<file path="src/rtl/sram_burst_ctrl.sv">
// Burst controller between a request/stream interface and a single-port synchronous SRAM.
// Write bursts stream one word per accepted cycle; read bursts take three cycles per word.
//
// state   | meaning
// --------+-----------------------------------------------------------
// IDLE    | waiting for a request; latches start address and length
// WRITE   | streaming wr_data into SRAM, one word per wr_valid cycle
// RD_ADDR | SRAM address presented for a read
// RD_CAP  | SRAM output valid; captured into rd_data at the edge
// RD_OUT  | rd_data offered to the consumer until rd_ready
// DONE    | one-cycle completion pulse
module sram_burst_ctrl #(
  parameter int datawidth    = 8,
  parameter int addresswidth = 8
) (
  input  logic                    clk,
  input  logic                    rst,
  input  logic                    req_valid,
  output logic                    req_ready,
  input  logic                    req_write,
  input  logic [addresswidth-1:0] req_addr,
  input  logic [addresswidth-1:0] req_len,
  input  logic [datawidth-1:0]    wr_data,
  input  logic                    wr_valid,
  output logic                    wr_ready,
  output logic [datawidth-1:0]    rd_data,
  output logic                    rd_valid,
  input  logic                    rd_ready,
  output logic                    busy,
  output logic                    done,
  output logic                    mem_we,
  output logic [addresswidth-1:0] mem_addr,
  output logic [datawidth-1:0]    mem_din,
  input  logic [datawidth-1:0]    mem_dout
);

  typedef enum logic [2:0] {
    IDLE    = 3'd0,
    WRITE   = 3'd1,
    RD_ADDR = 3'd2,
    RD_CAP  = 3'd3,
    RD_OUT  = 3'd4,
    DONE    = 3'd5
  } state_t;

  state_t                  state, state_nxt;
  logic [addresswidth-1:0] addr, addr_nxt;
  logic [addresswidth-1:0] count, count_nxt;

  always_ff @(posedge clk) begin
    if (rst) begin
      state   <= IDLE;
      addr    <= '0;
      count   <= '0;
      rd_data <= '0;
    end else begin
      state <= state_nxt;
      addr  <= addr_nxt;
      count <= count_nxt;
      if (state == RD_CAP) rd_data <= mem_dout;
    end
  end

  always_comb begin
    state_nxt = state;
    addr_nxt  = addr;
    count_nxt = count;
    req_ready = 1'b0;
    wr_ready  = 1'b0;
    rd_valid  = 1'b0;
    busy      = 1'b1;
    done      = 1'b0;
    mem_we    = 1'b0;
    case (state)
      IDLE: begin
        req_ready = 1'b1;
        busy      = 1'b0;
        if (req_valid) begin
          addr_nxt  = req_addr;
          count_nxt = req_len;
          state_nxt = req_write ? WRITE : RD_ADDR;
        end
      end
      WRITE: begin
        wr_ready = 1'b1;
        mem_we   = wr_valid;
        if (wr_valid) begin
          addr_nxt = addr + addresswidth'(1);
          if (count == '0) state_nxt = DONE;
          else             count_nxt = count - addresswidth'(1);
        end
      end
      RD_ADDR: state_nxt = RD_CAP;
      RD_CAP:  state_nxt = RD_OUT;
      RD_OUT: begin
        rd_valid = 1'b1;
        // rd_data and addr hold while the consumer stalls
        if (rd_ready) begin
          addr_nxt = addr + addresswidth'(1);
          if (count == '0) begin
            state_nxt = DONE;
          end else begin
            count_nxt = count - addresswidth'(1);
            state_nxt = RD_ADDR;
          end
        end
      end
      DONE: begin
        done      = 1'b1;
        state_nxt = IDLE;
      end
      default: state_nxt = IDLE;
    endcase
  end

  assign mem_addr = addr;
  assign mem_din  = wr_data;

endmodule
</file>
<file path="config.mk">
export PLATFORM = ihp-sg13g2
export DESIGN_NAME = sram_burst_ctrl
export DESIGN_NICKNAME = d
export VERILOG_FILES = /design/src/rtl/sram_burst_ctrl.sv
export SDC_FILE = /design/constraint.sdc
export NUM_CORES = 1
export LEC_CHECK = 0
export ABC_AREA = 1
export BUFFER_PORTS_ARGS = -buffer_cell sg13g2_buf_2
export CAP_MARGIN = 10
export CORE_MARGIN = 20
export CORE_UTILIZATION = 51
export DETAILED_ROUTE_END_ITERATION = 10
export GPL_TIMING_DRIVEN = 0
export HOLD_SLACK_MARGIN = 0.15
export PLACE_DENSITY = 0.91
export SLEW_MARGIN = 20
export SYNTH_ARGS = -nofsm -noshare
export SYNTH_HDL_FRONTEND = slang
export SYNTH_SLANG_ARGS = --single-unit
</file>
<file path="constraint.sdc">
create_clock -name clk -period 1.4 [get_ports clk]
set_input_delay 0.42 -clock clk [delete_from_list [all_inputs] [get_ports clk]]
set_output_delay 0.42 -clock clk [all_outputs]
set_load 0.01 [all_outputs]
</file>
<file path="ihp-sg13g2_excerpts/config.mk">
# From ihp-sg13g2/config.mk (excerpt)
# A value set with ?= is a default, which the design's own settings replace.
export DONT_USE_CELLS += \
sg13g2_lgcp_1 \
sg13g2_sighold \
sg13g2_slgcp_1 \
sg13g2_dfrbp_2
export IO_PLACER_V ?= Metal2
export IO_PLACER_H ?= Metal3
export MIN_ROUTING_LAYER    ?= Metal2
export MAX_ROUTING_LAYER    ?= Metal5
</file>
<file path="ihp-sg13g2_excerpts/tech.lef">
# From ihp-sg13g2/lef/sg13g2_tech.lef (excerpt)
LAYER Metal1
  TYPE ROUTING ;
  DIRECTION HORIZONTAL ;
  PITCH 0.42 ;
  WIDTH 0.16 ;
END Metal1
LAYER Metal2
  TYPE ROUTING ;
  DIRECTION VERTICAL ;
  PITCH 0.48 ;
  WIDTH 0.20 ;
END Metal2
LAYER Metal3
  TYPE ROUTING ;
  DIRECTION HORIZONTAL ;
  PITCH 0.42 ;
  WIDTH 0.20 ;
END Metal3
LAYER Metal4
  TYPE ROUTING ;
  DIRECTION VERTICAL ;
  PITCH 0.48 ;
  WIDTH 0.20 ;
END Metal4
LAYER Metal5
  TYPE ROUTING ;
  DIRECTION HORIZONTAL ;
  PITCH 0.42 ;
  WIDTH 0.20 ;
END Metal5
# From ihp-sg13g2/lef/sg13g2_stdcell.lef (excerpt)
SITE CoreSite
  CLASS CORE ;
  SIZE 0.48 BY 3.78 ;
END CoreSite
</file>
<file path="ihp-sg13g2_excerpts/setRC.tcl">
# From ihp-sg13g2/setRC.tcl (excerpt)
# kohm/um and pF/um, for estimates until the routed wires are extracted.
set_layer_rc -layer Metal2 -resistance 2.53519E-03 -capacitance 1.69121E-04
set_layer_rc -layer Metal3 -resistance 1.54329E-03 -capacitance 1.82832E-04
set_layer_rc -layer Metal4 -resistance 6.31424E-04 -capacitance 1.66454E-04
set_layer_rc -layer Metal5 -resistance 6.84051E-04 -capacitance 8.57431E-05
set_wire_rc -signal -resistance 2.07259E-03 -capacitance 1.73072E-04
set_wire_rc -clock -resistance 2.48603E-03 -capacitance 1.44812E-04
</file>
<file path="ihp-sg13g2_excerpts/cells.lib">
/* An excerpt, not the whole library; the values are those that the flow read. Cells: for some kinds
   of gate, the type with the most total area after synthesis (run 1). Some cells of the worst setup
   path after layout (run 1) are included. Some of that path's arcs have their delay table, with
   only the index points near the path's slews and loads. Everything else is left out. */
/* ihp-sg13g2/lib/sg13g2_stdcell_typ_1p20V_25C.lib */
library (sg13g2_stdcell_typ_1p20V_25C) {
  delay_model : table_lookup;
  capacitive_load_unit (1,pf);
  leakage_power_unit : "1pW";
  time_unit : "1ns";
  voltage_unit : "1V";
  input_threshold_pct_fall : 50;
  input_threshold_pct_rise : 50;
  nom_temperature : 25;
  nom_voltage : 1.2;
  output_threshold_pct_fall : 50;
  output_threshold_pct_rise : 50;
  slew_lower_threshold_pct_fall : 20;
  slew_lower_threshold_pct_rise : 20;
  slew_upper_threshold_pct_fall : 80;
  slew_upper_threshold_pct_rise : 80;
  operating_conditions (sg13g2_stdcell_typ_1p20V_25C) {
    process : 1;
    temperature : 25;
    voltage : 1.2;
  }
  lu_table_template (TIMING_DELAY_7x7ds1) {
    variable_1 : input_net_transition;
    variable_2 : total_output_net_capacitance;
  }
  cell (sg13g2_a21oi_1) {
    area : 9.072;
    cell_leakage_power : 114.477;
    pin (Y) {
      direction : "output";
      function : "!((A1*A2)+B1)";
    }
    pin (A1) {
      direction : "input";
      capacitance : 0.00301392;
    }
    pin (A2) {
      direction : "input";
      capacitance : 0.00304949;
    }
    pin (B1) {
      direction : "input";
      capacitance : 0.00287829;
    }
  }
  cell (sg13g2_buf_2) {
    area : 9.072;
    pin (X) {
      direction : "output";
      function : "A";
      timing () {
        related_pin : "A";
        timing_sense : positive_unate;
        timing_type : combinational;
        cell_rise (TIMING_DELAY_7x7ds1) {
          index_1 ("0.0186, 0.0966, 0.174");
          index_2 ("0.001, 0.0468");
          values ( \
            "0.0560683, 0.126202", \
            "0.0935084, 0.164723", \
            "0.117733, 0.190429" \
          );
        }
      }
    }
    pin (A) {
      direction : "input";
      capacitance : 0.00261926;
    }
  }
  cell (sg13g2_dfrbpq_1) {
    area : 48.9888;
    cell_leakage_power : 510.516;
    pin (Q) {
      direction : "output";
      function : "IQ";
      timing () {
        related_pin : "CLK";
        timing_sense : non_unate;
        timing_type : rising_edge;
        cell_rise (TIMING_DELAY_7x7ds1) {
          index_1 ("0.0186, 0.0966");
          index_2 ("0.001, 0.0234, 0.039, 0.0648");
          values ( \
            "0.156312, 0.221556, 0.264872, 0.336742", \
            "0.193883, 0.259702, 0.303134, 0.374646" \
          );
        }
      }
    }
    pin (CLK) {
      direction : "input";
      capacitance : 0.00276968;
    }
    pin (D) {
      direction : "input";
      capacitance : 0.00141962;
    }
    pin (RESET_B) {
      direction : "input";
      capacitance : 0.00508666;
    }
    ff (IQ,IQN) {
      clear : "RESET_B'";
      clocked_on : "CLK";
      next_state : "D";
    }
  }
  cell (sg13g2_inv_1) {
    area : 5.4432;
    pin (Y) {
      direction : "output";
      function : "!(A)";
      timing () {
        related_pin : "A";
        timing_sense : negative_unate;
        timing_type : combinational;
        cell_fall (TIMING_DELAY_7x7ds1) {
          index_1 ("0.0966, 0.174");
          index_2 ("0.001, 0.0234");
          values ( \
            "0.0396842, 0.11785", \
            "0.0504068, 0.151895" \
          );
        }
      }
    }
    pin (A) {
      direction : "input";
      capacitance : 0.00286745;
    }
  }
  cell (sg13g2_nand2_1) {
    area : 7.2576;
    cell_leakage_power : 81.2456;
    pin (Y) {
      direction : "output";
      function : "!(A*B)";
      timing () {
        related_pin : "A";
        timing_sense : negative_unate;
        timing_type : combinational;
        cell_rise (TIMING_DELAY_7x7ds1) {
          index_1 ("0.0186, 0.0966");
          index_2 ("0.001, 0.0234");
          values ( \
            "0.022718, 0.0868603", \
            "0.0437056, 0.129513" \
          );
        }
      }
    }
    pin (A) {
      direction : "input";
      capacitance : 0.00288593;
    }
    pin (B) {
      direction : "input";
      capacitance : 0.00297812;
    }
  }
  cell (sg13g2_nand2_2) {
    area : 10.8864;
    pin (Y) {
      direction : "output";
      function : "!(A*B)";
      timing () {
        related_pin : "A";
        timing_sense : negative_unate;
        timing_type : combinational;
        cell_rise (TIMING_DELAY_7x7ds1) {
          index_1 ("0.0186, 0.0966");
          index_2 ("0.001, 0.0468, 0.078");
          values ( \
            "0.0204448, 0.0866931, 0.130066", \
            "0.0389719, 0.129352, 0.17423" \
          );
        }
      }
    }
    pin (A) {
      direction : "input";
      capacitance : 0.00559162;
    }
    pin (B) {
      direction : "input";
      capacitance : 0.00571313;
    }
  }
  cell (sg13g2_nor2_1) {
    area : 7.2576;
    cell_leakage_power : 82.9235;
    pin (Y) {
      direction : "output";
      function : "!(A+B)";
    }
    pin (A) {
      direction : "input";
      capacitance : 0.00304068;
    }
    pin (B) {
      direction : "input";
      capacitance : 0.00291906;
    }
  }
  cell (sg13g2_nor2_2) {
    area : 10.8864;
    pin (Y) {
      direction : "output";
      function : "!(A+B)";
      timing () {
        related_pin : "B";
        timing_sense : negative_unate;
        timing_type : combinational;
        cell_fall (TIMING_DELAY_7x7ds1) {
          index_1 ("0.0186, 0.0966");
          index_2 ("0.001, 0.0234");
          values ( \
            "0.0197571, 0.0476104", \
            "0.0386333, 0.0870498" \
          );
        }
      }
    }
    pin (A) {
      direction : "input";
      capacitance : 0.00580332;
    }
    pin (B) {
      direction : "input";
      capacitance : 0.00560432;
    }
  }
  cell (sg13g2_nor3_2) {
    area : 16.3296;
    pin (Y) {
      direction : "output";
      function : "!(A+B+C)";
      timing () {
        related_pin : "A";
        timing_sense : negative_unate;
        timing_type : combinational;
        cell_rise (TIMING_DELAY_7x7ds1) {
          index_1 ("0.0186, 0.0966");
          index_2 ("0.001, 0.0468");
          values ( \
            "0.0698204, 0.274513", \
            "0.0948904, 0.301871" \
          );
        }
      }
    }
    pin (A) {
      direction : "input";
      capacitance : 0.00575969;
    }
    pin (B) {
      direction : "input";
      capacitance : 0.0057518;
    }
    pin (C) {
      direction : "input";
      capacitance : 0.00557185;
    }
  }
}
</file>
### Use of the excerpt's cells after synthesis (run 1)

Instances and area
* dfrbpq_1: count 27, area of all instances 1322.7 um^2
* nand2_1: count 33, area of all instances 239.5 um^2
* nor2_1: count 32, area of all instances 232.2 um^2
* a21oi_1: count 23, area of all instances 208.7 um^2
* inv_1: count 24, area of all instances 130.6 um^2
* nor3_2: count 5, area of all instances 81.6 um^2
* nand2_2: count 6, area of all instances 65.3 um^2
* nor2_2: count 3, area of all instances 32.7 um^2
* buf_2: count 1, area of all instances 9.1 um^2
* types not in the excerpt (14): count 80, area of all instances 736.6 um^2
* total: count 234, area of all instances 3059.0 um^2

### Slew, load and delay along the final worst setup path (run 1)

Extracted parasitics: loads include the wires, and delays are computed at the effective capacitance, not at the whole load.

* path kind: reg2reg
* launch clock arrival: 0.1994 ns

Arc by arc
* dfrbpq_1: timing arc CLK to Q, edges rise to rise, input wire delay 0.0000 ns, slew at the input 0.0542 ns, fanout 6, load capacitance 0.0295 pF, arc delay 0.2558 ns
* inv_1: timing arc A to Y, edges rise to fall, input wire delay 0.0002 ns, slew at the input 0.1254 ns, fanout 4, load capacitance 0.0206 pF, arc delay 0.1194 ns
* nand2_2: timing arc A to Y, edges fall to rise, input wire delay 0.0002 ns, slew at the input 0.0955 ns, fanout 5, load capacitance 0.0235 pF, arc delay 0.0828 ns
* nor2_2: timing arc B to Y, edges rise to fall, input wire delay 0.0003 ns, slew at the input 0.0686 ns, fanout 2, load capacitance 0.0141 pF, arc delay 0.0558 ns
* nor3_2: timing arc A to Y, edges fall to rise, input wire delay 0.0002 ns, slew at the input 0.0382 ns, fanout 4, load capacitance 0.0209 pF, arc delay 0.1650 ns
* buf_2: timing arc A to X, edges rise to rise, input wire delay 0.0003 ns, slew at the input 0.1636 ns, fanout 3, load capacitance 0.0197 pF, arc delay 0.1439 ns
* buf_2: timing arc A to X, edges rise to rise, input wire delay 0.0005 ns, slew at the input 0.0544 ns, fanout 8, load capacitance 0.0431 pF, arc delay 0.1375 ns
* nand3_1: timing arc A to Y, edges rise to fall, input wire delay 0.0012 ns, slew at the input 0.0968 ns, fanout 1, load capacitance 0.0051 pF, arc delay 0.0966 ns
* nand2_1: timing arc A to Y, edges fall to rise, input wire delay 0.0000 ns, slew at the input 0.0764 ns, fanout 1, load capacitance 0.0041 pF, arc delay 0.0495 ns
* nor2_1: timing arc B to Y, edges rise to fall, input wire delay 0.0000 ns, slew at the input 0.0378 ns, fanout 1, load capacitance 0.0034 pF, arc delay 0.0334 ns
* nor2_1: timing arc B to Y, edges fall to rise, input wire delay 0.0000 ns, slew at the input 0.0294 ns, fanout 1, load capacitance 0.0018 pF, arc delay 0.0436 ns

* data arrival time: 1.3857 ns
* data required time: 1.4816 ns
* slack: 0.0960 ns

==> results of run 1 <==
[flip-flops by register name, indices dropped and copies added (netlist names)]
| signal | count |
|---|---|
| state | 3 |
| count | 8 |
| rd_data | 8 |
| mem_addr | 8 |
[critical path, delay by kind of cell (launching register included)]
family        cells  cell delay, ns
buf+inv           3            0.40
simple gates      7            0.53
flops             1            0.26
[area by class of cell]
cell class	count	area (µm²)	area share, %
repair buffers	66	589.7	15.03
clock buffers	5	72.58	1.850
inverters	28	163.3	4.163
tie cells	27	196.0	4.995
plain buffers	14	117.9	3.006
clock inverters	1	5.443	0.1388
multi-input cells	164	1452	37.00
flip-flops and latches	27	1326	33.81
[kinds of logic (layout without fill, tap and decap cells)]
group,count (synthesis),in the layout,synth area share [%]
flip-flops,27,27,43.24
XOR/XNOR,3,3,1.424
buffers and inverters,42,114,9.193
other,1,27,0.2373
AO/OA/AOI/OAI,45,45,13.40
AND/OR/NAND/NOR,116,116,32.50
[cells in the final DEF (no fill, tap or decap), drive strengths merged]
cell	n
nor2	35
tiehi	27
dfrbpq	27
nor2b	11
o21ai	21
inv	29
a21oi	23
nor3	12
nand2b	3
nand3	14
buf	85
a22oi	1
xnor2	3
nand2	39
nand4	2
[per-stage QoR]
step | area [µm²] | instances | power, µW | setup TNS, ns | hold WS (ns)
after floorplan | 3248 | 260 | 2543 | 0 | 0.2848
after global placement | 3783 | 319 | 2931 | 0 | 0.2997
after detailed placement | 3827 | 325 | 3019 | -0.2261 | 0.3200
after CTS | 3905 | 331 | 3321 | 0 | 0.3351
after global routing | 3923 | 332 | 3585 | 0 | 0.3583
final | 3923 | 332 | 3340 | 0 | 0.3317
[what timing repair did]
item                                    CTS  global route
setup buffers                             0             1
endpoints found under the setup margin    0            11
gates resized for setup                   0             5
endpoints found under the hold margin     0             0
[path summary, 6_finish.rpt]
path / startpoint / to / cells after the start
worst max-delay path: state[1]$_SDFFE_PP0P_ / mem_addr[7]$_SDFFE_PP0P_ / 10
worst max register to register: state[1]$_SDFFE_PP0P_ / mem_addr[7]$_SDFFE_PP0P_ / 10
worst min register to register: count[7]$_SDFFE_PP0P_ / count[7]$_SDFFE_PP0P_ / 2
worst min-delay path: count[7]$_SDFFE_PP0P_ / count[7]$_SDFFE_PP0P_ / 2
[power by group through the flow]
stage	sequential, µW	clock (µW)	combinational [µW]
after global routing	1540	337	1700
after global placement	1520	0	1410
after detailed placement	1530	0	1490
final	1520	307	1510
after CTS	1520	316	1490
after floorplan	1520	0	1020
[layer usage]
layer   GRT usage (%)  part of all wire [%]  up-vias
Metal1              -                     -      938
Metal2          17.84                    57      696
Metal3          10.70                    41       16
Metal4              0                   1.4        0
Metal5              0                     0        -
==> results.json, run 1 <==
{
  "finalHoldViolations": 0,
  "drive_above_1_share_pct": 27.41,
  "powerDensity_mw_per_mm2": 851.5,
  "wl_per_cell_um": 20.65,
  "finalWirelength_um": 6857,
  "p_int_uw": 2111,
  "path_cells": "inv_1, nand2_2, nor2_2, nor3_2, buf_2, buf_2, nand3_1, nand2_1, nor2_1, nor2_1",
  "finalCritPeriodShare_pct": 93.15,
  "clock_skew_ns": 0.007388,
  "setup_viol": 0,
  "io-pin-count": 68,
  "crit_fanout": 8,
  "synth_cells": 234,
  "start_util_pct": 55.12,
  "die_y_um": 117.5,
  "cp.required_ns": 1.48,
  "wl_metal3_um": 2830,
  "cts_sinks": 27,
  "yosysTopAreaCell": "dfrbpq_1",
  "hold_path_class": "flop to flop",
  "synth_top_area_share_pct": 43.24,
  "clk_latency_ns": 0.20,
  "cp_slowest_cell": "dfrbpq_1",
  "dr_wl_metal4_um": 97,
  "status": "completed",
  "critPathArrivalTime_ns": 1.39,
  "grt_pass1_vias": 1702,
  "fillers": 310,
  "dpl.hpwl_um": 5629,
  "slew_headroom_pct": 89.84,
  "cts_max_level": 2,
  "p_switching_uw": 1229,
  "synth_cell_types": 23,
  "startpoint_type": "flop",
  "ys_seq_area_share_pct": 43.24,
  "final_util_pct": 70.68,
  "power_frac_clock_pct": 9.2,
  "swShare_pct": 36.80,
  "detail-route-antenna-nets": 0,
  "rsz0062_at_grt": "no",
  "cts_root_buf": "buf_4",
  "fmax_mhz": 766.8,
  "drt_iter0_drc": 66,
  "vias": 1650,
  "worst_setup_path_end_kind": "flop",
  "grt_usage_pct": 6.909,
  "first_pass_iters": 4,
  "slew_viol_final": 0,
  "overflow": 0,
  "cap_viol_max_count": 0,
  "ys_ff_latch": 27,
  "ys_warn_count": 1,
  "avgViaCountPerCell": 4.970,
  "place_ws_ns": -0.08050,
  "ctsLongestPathBuffers": 2,
  "antenna_found_initial": 0,
  "syn_to_final_growth_pct": 28.23,
  "synth_common_cells": "33 x nand2_1, 32 x nor2_1, 27 x dfrbpq_1",
  "synth_flop_cell": "dfrbpq_1",
  "cts_tree": "built",
  "diodes": 0,
  "core_mm2": 0.005550,
  "gp_congestion": 0.5399,
  "worst_slack_ns": 0.09595,
  "drc": 0,
  "period_minus_slack_ns": 1.304,
  "leakagePower_uw": 0.1163,
  "worstMarginPinSlew_ns": 0.2548,
  "synthesis.area_mm2": 0.003059,
  "regToRegSetupSlack_ns": 0.1,
  "fp-row-count": 19,
  "clk_pin_slew_worst_paths_ns": 0.05,
  "worst-setup-path-type": "flop to flop",
  "grt_max_degree": 9,
  "ys_top_cells_by_area": "dfrbpq_1 43%, nand2_1 7.8%, nor2_1 7.6%",
  "cts_made_buffers": 5,
  "detail_route.wirelength.metal2_um": 3929,
  "power_frac_seq_pct": 45.6,
  "syn_avg_cell_area_um2": 13.07,
  "combPwrFrac_pct": 45.2,
  "cts_hold_buf": 0,
  "post-synth-top-count-cell": "nand2_1",
  "nets": 371,
  "ir_drop_v": 0.009620,
  "dieWidth_um": 117.5,
  "drv_fanout": 0,
  "n_tap_cell": 0,
  "dieArea_mm2": 0.01379,
  "max_stage_delay_ns": 0.26,
  "grt_pass1_wl_um": 10590,
  "io_buffers": 59
}
(Power assumes the default switching activity.)
==> run 2: changes to the inputs <==
--- a/config.mk
+++ b/config.mk
@@ -14,6 +14,7 @@
 export GPL_TIMING_DRIVEN = 0
 export HOLD_SLACK_MARGIN = 0.15
 export PLACE_DENSITY = 0.91
+export SETUP_SLACK_MARGIN = 0.5
 export SLEW_MARGIN = 20
 export SYNTH_ARGS = -nofsm -noshare
 export SYNTH_HDL_FRONTEND = slang
==> run 2 against run 1 <==
  * The run now fails in global routing (5_1_grt)
  * Synthesized cell count did not move
  * Synthesized area unchanged
==> results.json, run 2 <==
{
  "dieWidth_um": 117.5,
  "io-pin-count": 68,
  "start_util_pct": 55.12,
  "ctsLongestPathBuffers": 2,
  "syn_avg_cell_area_um2": 13.07,
  "synth_cells": 234,
  "status": "aborted with a tool error",
  "synth_flop_cell": "dfrbpq_1",
  "cts_made_buffers": 5,
  "grt_max_degree": 9,
  "fp-row-count": 19,
  "synth_compound_area_share_pct": 13.40,
  "synth_comb_area_leader": "simple AND/OR/NAND/NOR gates",
  "place_area_mm2": 0.003993,
  "synth_top_area_share_pct": 43.24,
  "worstEpCategory": "register input",
  "dpl.hpwl_um": 5644,
  "error": "[ERROR DPL-0038] Utilization greater than 100%, impossible to legalize",
  "ys_seq_area_share_pct": 43.24,
  "yosys.area_share.simple_pct": 32.50,
  "synth_common_cells": "33 x nand2_1, 32 x nor2_1, 27 x dfrbpq_1",
  "synth_xor_xnor_area_share_pct": 1.424,
  "cts_hold_buf": 0,
  "synthesis.area_mm2": 0.003059,
  "cts_root_buf": "buf_4",
  "haltStage": "global routing (5_1_grt)",
  "ys_top_cells_by_area": "dfrbpq_1 43%, nand2_1 7.8%, nor2_1 7.6%",
  "muxShareOfSynthArea_pct": 0,
  "worst_endpoint": "state[2]$_SDFFE_PP0P_/D",
  "die_y_um": 117.5,
  "cts_max_level": 2,
  "io_buffers": 59,
  "gp_congestion": 0.5327,
  "ys_ff_latch": 27,
  "cts_sinks": 27,
  "synth_cell_types": 23,
  "ys_warn_count": 1,
  "post-synth-top-count-cell": "nand2_1",
  "yosysTopAreaCell": "dfrbpq_1"
}
-- run 2: cell counts after synthesis --
Identical to the previous run, type by type.
-- run 2: cells by family after synthesis --
logic type             count (synthesis)
AO/OA/AOI/OAI                         45
other                                  1
buffers and inverters                 42
XOR/XNOR                               3
flip-flops                            27
AND/OR/NAND/NOR                      116
-- run 2: metrics by stage --
stage | setup slack [ns] | std cells
after CTS | 0.2023 | 391
after detailed placement | -0.07189 | 325
after global placement | 0.09771 | 319
after floorplan | 0.2748 | 260
-- run 2: repair_timing --
action	CTS
pin swaps	16
setup endpoints to repair	55
gates cloned	0
resized for setup	65
setup buffers	59
==> run 3: changes to the inputs <==
--- a/config.mk
+++ b/config.mk
@@ -8,13 +8,11 @@
 export ABC_AREA = 1
 export BUFFER_PORTS_ARGS = -buffer_cell sg13g2_buf_2
 export CAP_MARGIN = 10
-export CORE_MARGIN = 20
-export CORE_UTILIZATION = 51
+export CORE_AREA = 20 20 111 114
 export DETAILED_ROUTE_END_ITERATION = 10
+export DIE_AREA = 0 0 131 134
 export GPL_TIMING_DRIVEN = 0
-export HOLD_SLACK_MARGIN = 0.15
-export PLACE_DENSITY = 0.91
-export SETUP_SLACK_MARGIN = 0.5
+export PLACE_DENSITY_LB_ADDON = 0.15
 export SLEW_MARGIN = 20
 export SYNTH_ARGS = -nofsm -noshare
 export SYNTH_HDL_FRONTEND = slang
==> run 3 against run 2 <==
  * The flow now finishes without violations
==> results.json, run 3 (synthesis results as in run 1) <==
{
  "worst_slack_ns": 0.1339,
  "ir_drop_v": 0.005115,
  "fillers": 525,
  "critPathArrivalTime_ns": 0.85,
  "regToRegSetupSlack_ns": 0.14,
  "dr_wl_metal4_um": 133,
  "n_tap_cell": 0,
  "dieWidth_um": 131,
  "rsz0062_at_grt": "no",
  "finalHoldViolations": 0,
  "slew_viol_final": 0,
  "fmax_mhz": 789.8,
  "grt_usage_pct": 5.576,
  "cp_slowest_cell": "dfrbpq_2",
  "cp.required_ns": 0.98,
  "final_common_cell": "buf_2",
  "finalCritPeriodShare_pct": 90.43,
  "cts_tree": "built",
  "gp_congestion": 0.5108,
  "dpl.hpwl_um": 5768,
  "stdcell_count": 335,
  "io-pin-count": 68,
  "cts_max_level": 2,
  "powerDensity_mw_per_mm2": 851.5,
  "status": "completed",
  "drc": 0,
  "cap_viol_max_count": 0,
  "swShare_pct": 36.40,
  "cts_sinks": 27,
  "cts_root_buf": "buf_4",
  "place_ws_ns": -0.06129,
  "detail-route-antenna-nets": 0,
  "syn_to_final_growth_pct": 29.00,
  "dieArea_mm2": 0.01755,
  "grt_pass1_vias": 1727,
  "crit_fanout": 5,
  "worst_setup_path_end_kind": "output pin",
  "drive_above_1_share_pct": 27.46,
  "overflow": 0,
  "wl_metal3_um": 2794,
  "worstMarginPinSlew_ns": 0.2517,
  "cts_made_buffers": 5,
  "wl_per_cell_um": 20.88,
  "drv_fanout": 0,
  "max_stage_delay_ns": 0.23,
  "path_cells": "inv_2, nor2_2, nand2_2, inv_1, buf_2",
  "hold_path_class": "flop to flop",
  "fp-row-count": 24,
  "worst-setup-path-type": "flop to output pin",
  "ctsLongestPathBuffers": 2,
  "detail_route.wirelength.metal2_um": 4068,
  "core_mm2": 0.008230,
  "slew_headroom_pct": 89.96,
  "clock_skew_ns": 0.004166,
  "finalWirelength_um": 6996,
  "combPwrFrac_pct": 45.8,
  "period_minus_slack_ns": 1.266,
  "tns_ns": 0,
  "start_util_pct": 37.17,
  "p_int_uw": 2137,
  "vias": 1675,
  "startpoint_type": "flop",
  "power_frac_seq_pct": 45.3,
  "drt_iter0_drc": 77,
  "crit_buf_inv": 3,
  "clk_latency_ns": 0.20,
  "final_util_pct": 47.95,
  "avgViaCountPerCell": 5.000,
  "nets": 374,
  "design_area_mm2": 0.003946,
  "critPathTopFamily": "buffers and inverters",
  "power_frac_clock_pct": 8.9,
  "grt_pass1_wl_um": 10690,
  "diodes": 0,
  "leakagePower_uw": 0.2817,
  "place_area_mm2": 0.003827,
  "most-common-layout-cells": "63 x buf_2, 33 x nand2_1, 31 x nor2_1, 27 x tiehi",
  "setup_viol": 0,
  "clk_pin_slew_worst_paths_ns": 0.05,
  "antenna_found_initial": 0,
  "placed_cells": 325,
  "p_switching_uw": 1223,
  "io_buffers": 59,
  "first_pass_iters": 4,
  "die_y_um": 134,
  "grt_max_degree": 9
}
run 3: repair_timing:
action,CTS,global route
hold endpoints to repair,0,0
setup endpoints to repair,0,13
setup buffers,0,4
gates resized for setup,0,5
hold buffers,0,0
run 3: final cells by class:
cell class,count,area [µm²],share of cell area [%]
tie cells,27,196.0,4.966
flip-flops and latches,27,1326,33.61
multi-input cells,164,1452,36.78
repair buffers,69,613.3,15.54
plain buffers,14,117.9,2.989
inverters,28,163.3,4.138
clock inverters,1,5.443,0.1379
clock buffers,5,72.58,1.839
run 3: worst paths after layout:
kind                                                from                  endpoint  cells after the start
worst max-delay path               state[0]$_SDFFE_PP0P_                  wr_ready                      5
worst min-delay path            mem_addr[2]$_SDFFE_PP0P_  mem_addr[2]$_SDFFE_PP0P_                      2
worst max register to register     state[1]$_SDFFE_PP0P_     count[4]$_SDFFE_PP0P_                     10
worst min register to register  mem_addr[2]$_SDFFE_PP0P_  mem_addr[2]$_SDFFE_PP0P_                      2
run 3: metrics by stage:
| stage | hold WS [ns] | power [µW] |
|---|---|---|
| floorplan | 0.2848 | 2543 |
| global placement | 0.3106 | 2981 |
| detailed placement | 0.3090 | 3025 |
| CTS | 0.3242 | 3333 |
| global route | 0.3458 | 3622 |
| finish | 0.3200 | 3360 |
run 3: tightest hold or removal path, stage by stage, from the launching register on:
cell      delay, ns
dfrbpq_1       0.19
nor2b_1        0.06
nor3_1         0.04
run 3: power by group through the flow:
stage / logic (µW) / registers [µW] / clock network, µW
finish: 1540 / 1520 / 301
floorplan: 1020 / 1520 / 0
CTS: 1500 / 1520 / 316
detailed placement: 1490 / 1530 / 0
global route: 1730 / 1550 / 343
global placement: 1450 / 1530 / 0
run 3: metal layers:
metal | part of all wire [%] | GRT usage, % | vias up
Metal5 | 0 | 0 | -
Metal4 | 1.9 | 0 | 0
Metal3 | 40 | 8.328 | 26
Metal2 | 58 | 14.91 | 707
Metal1 | - | - | 942
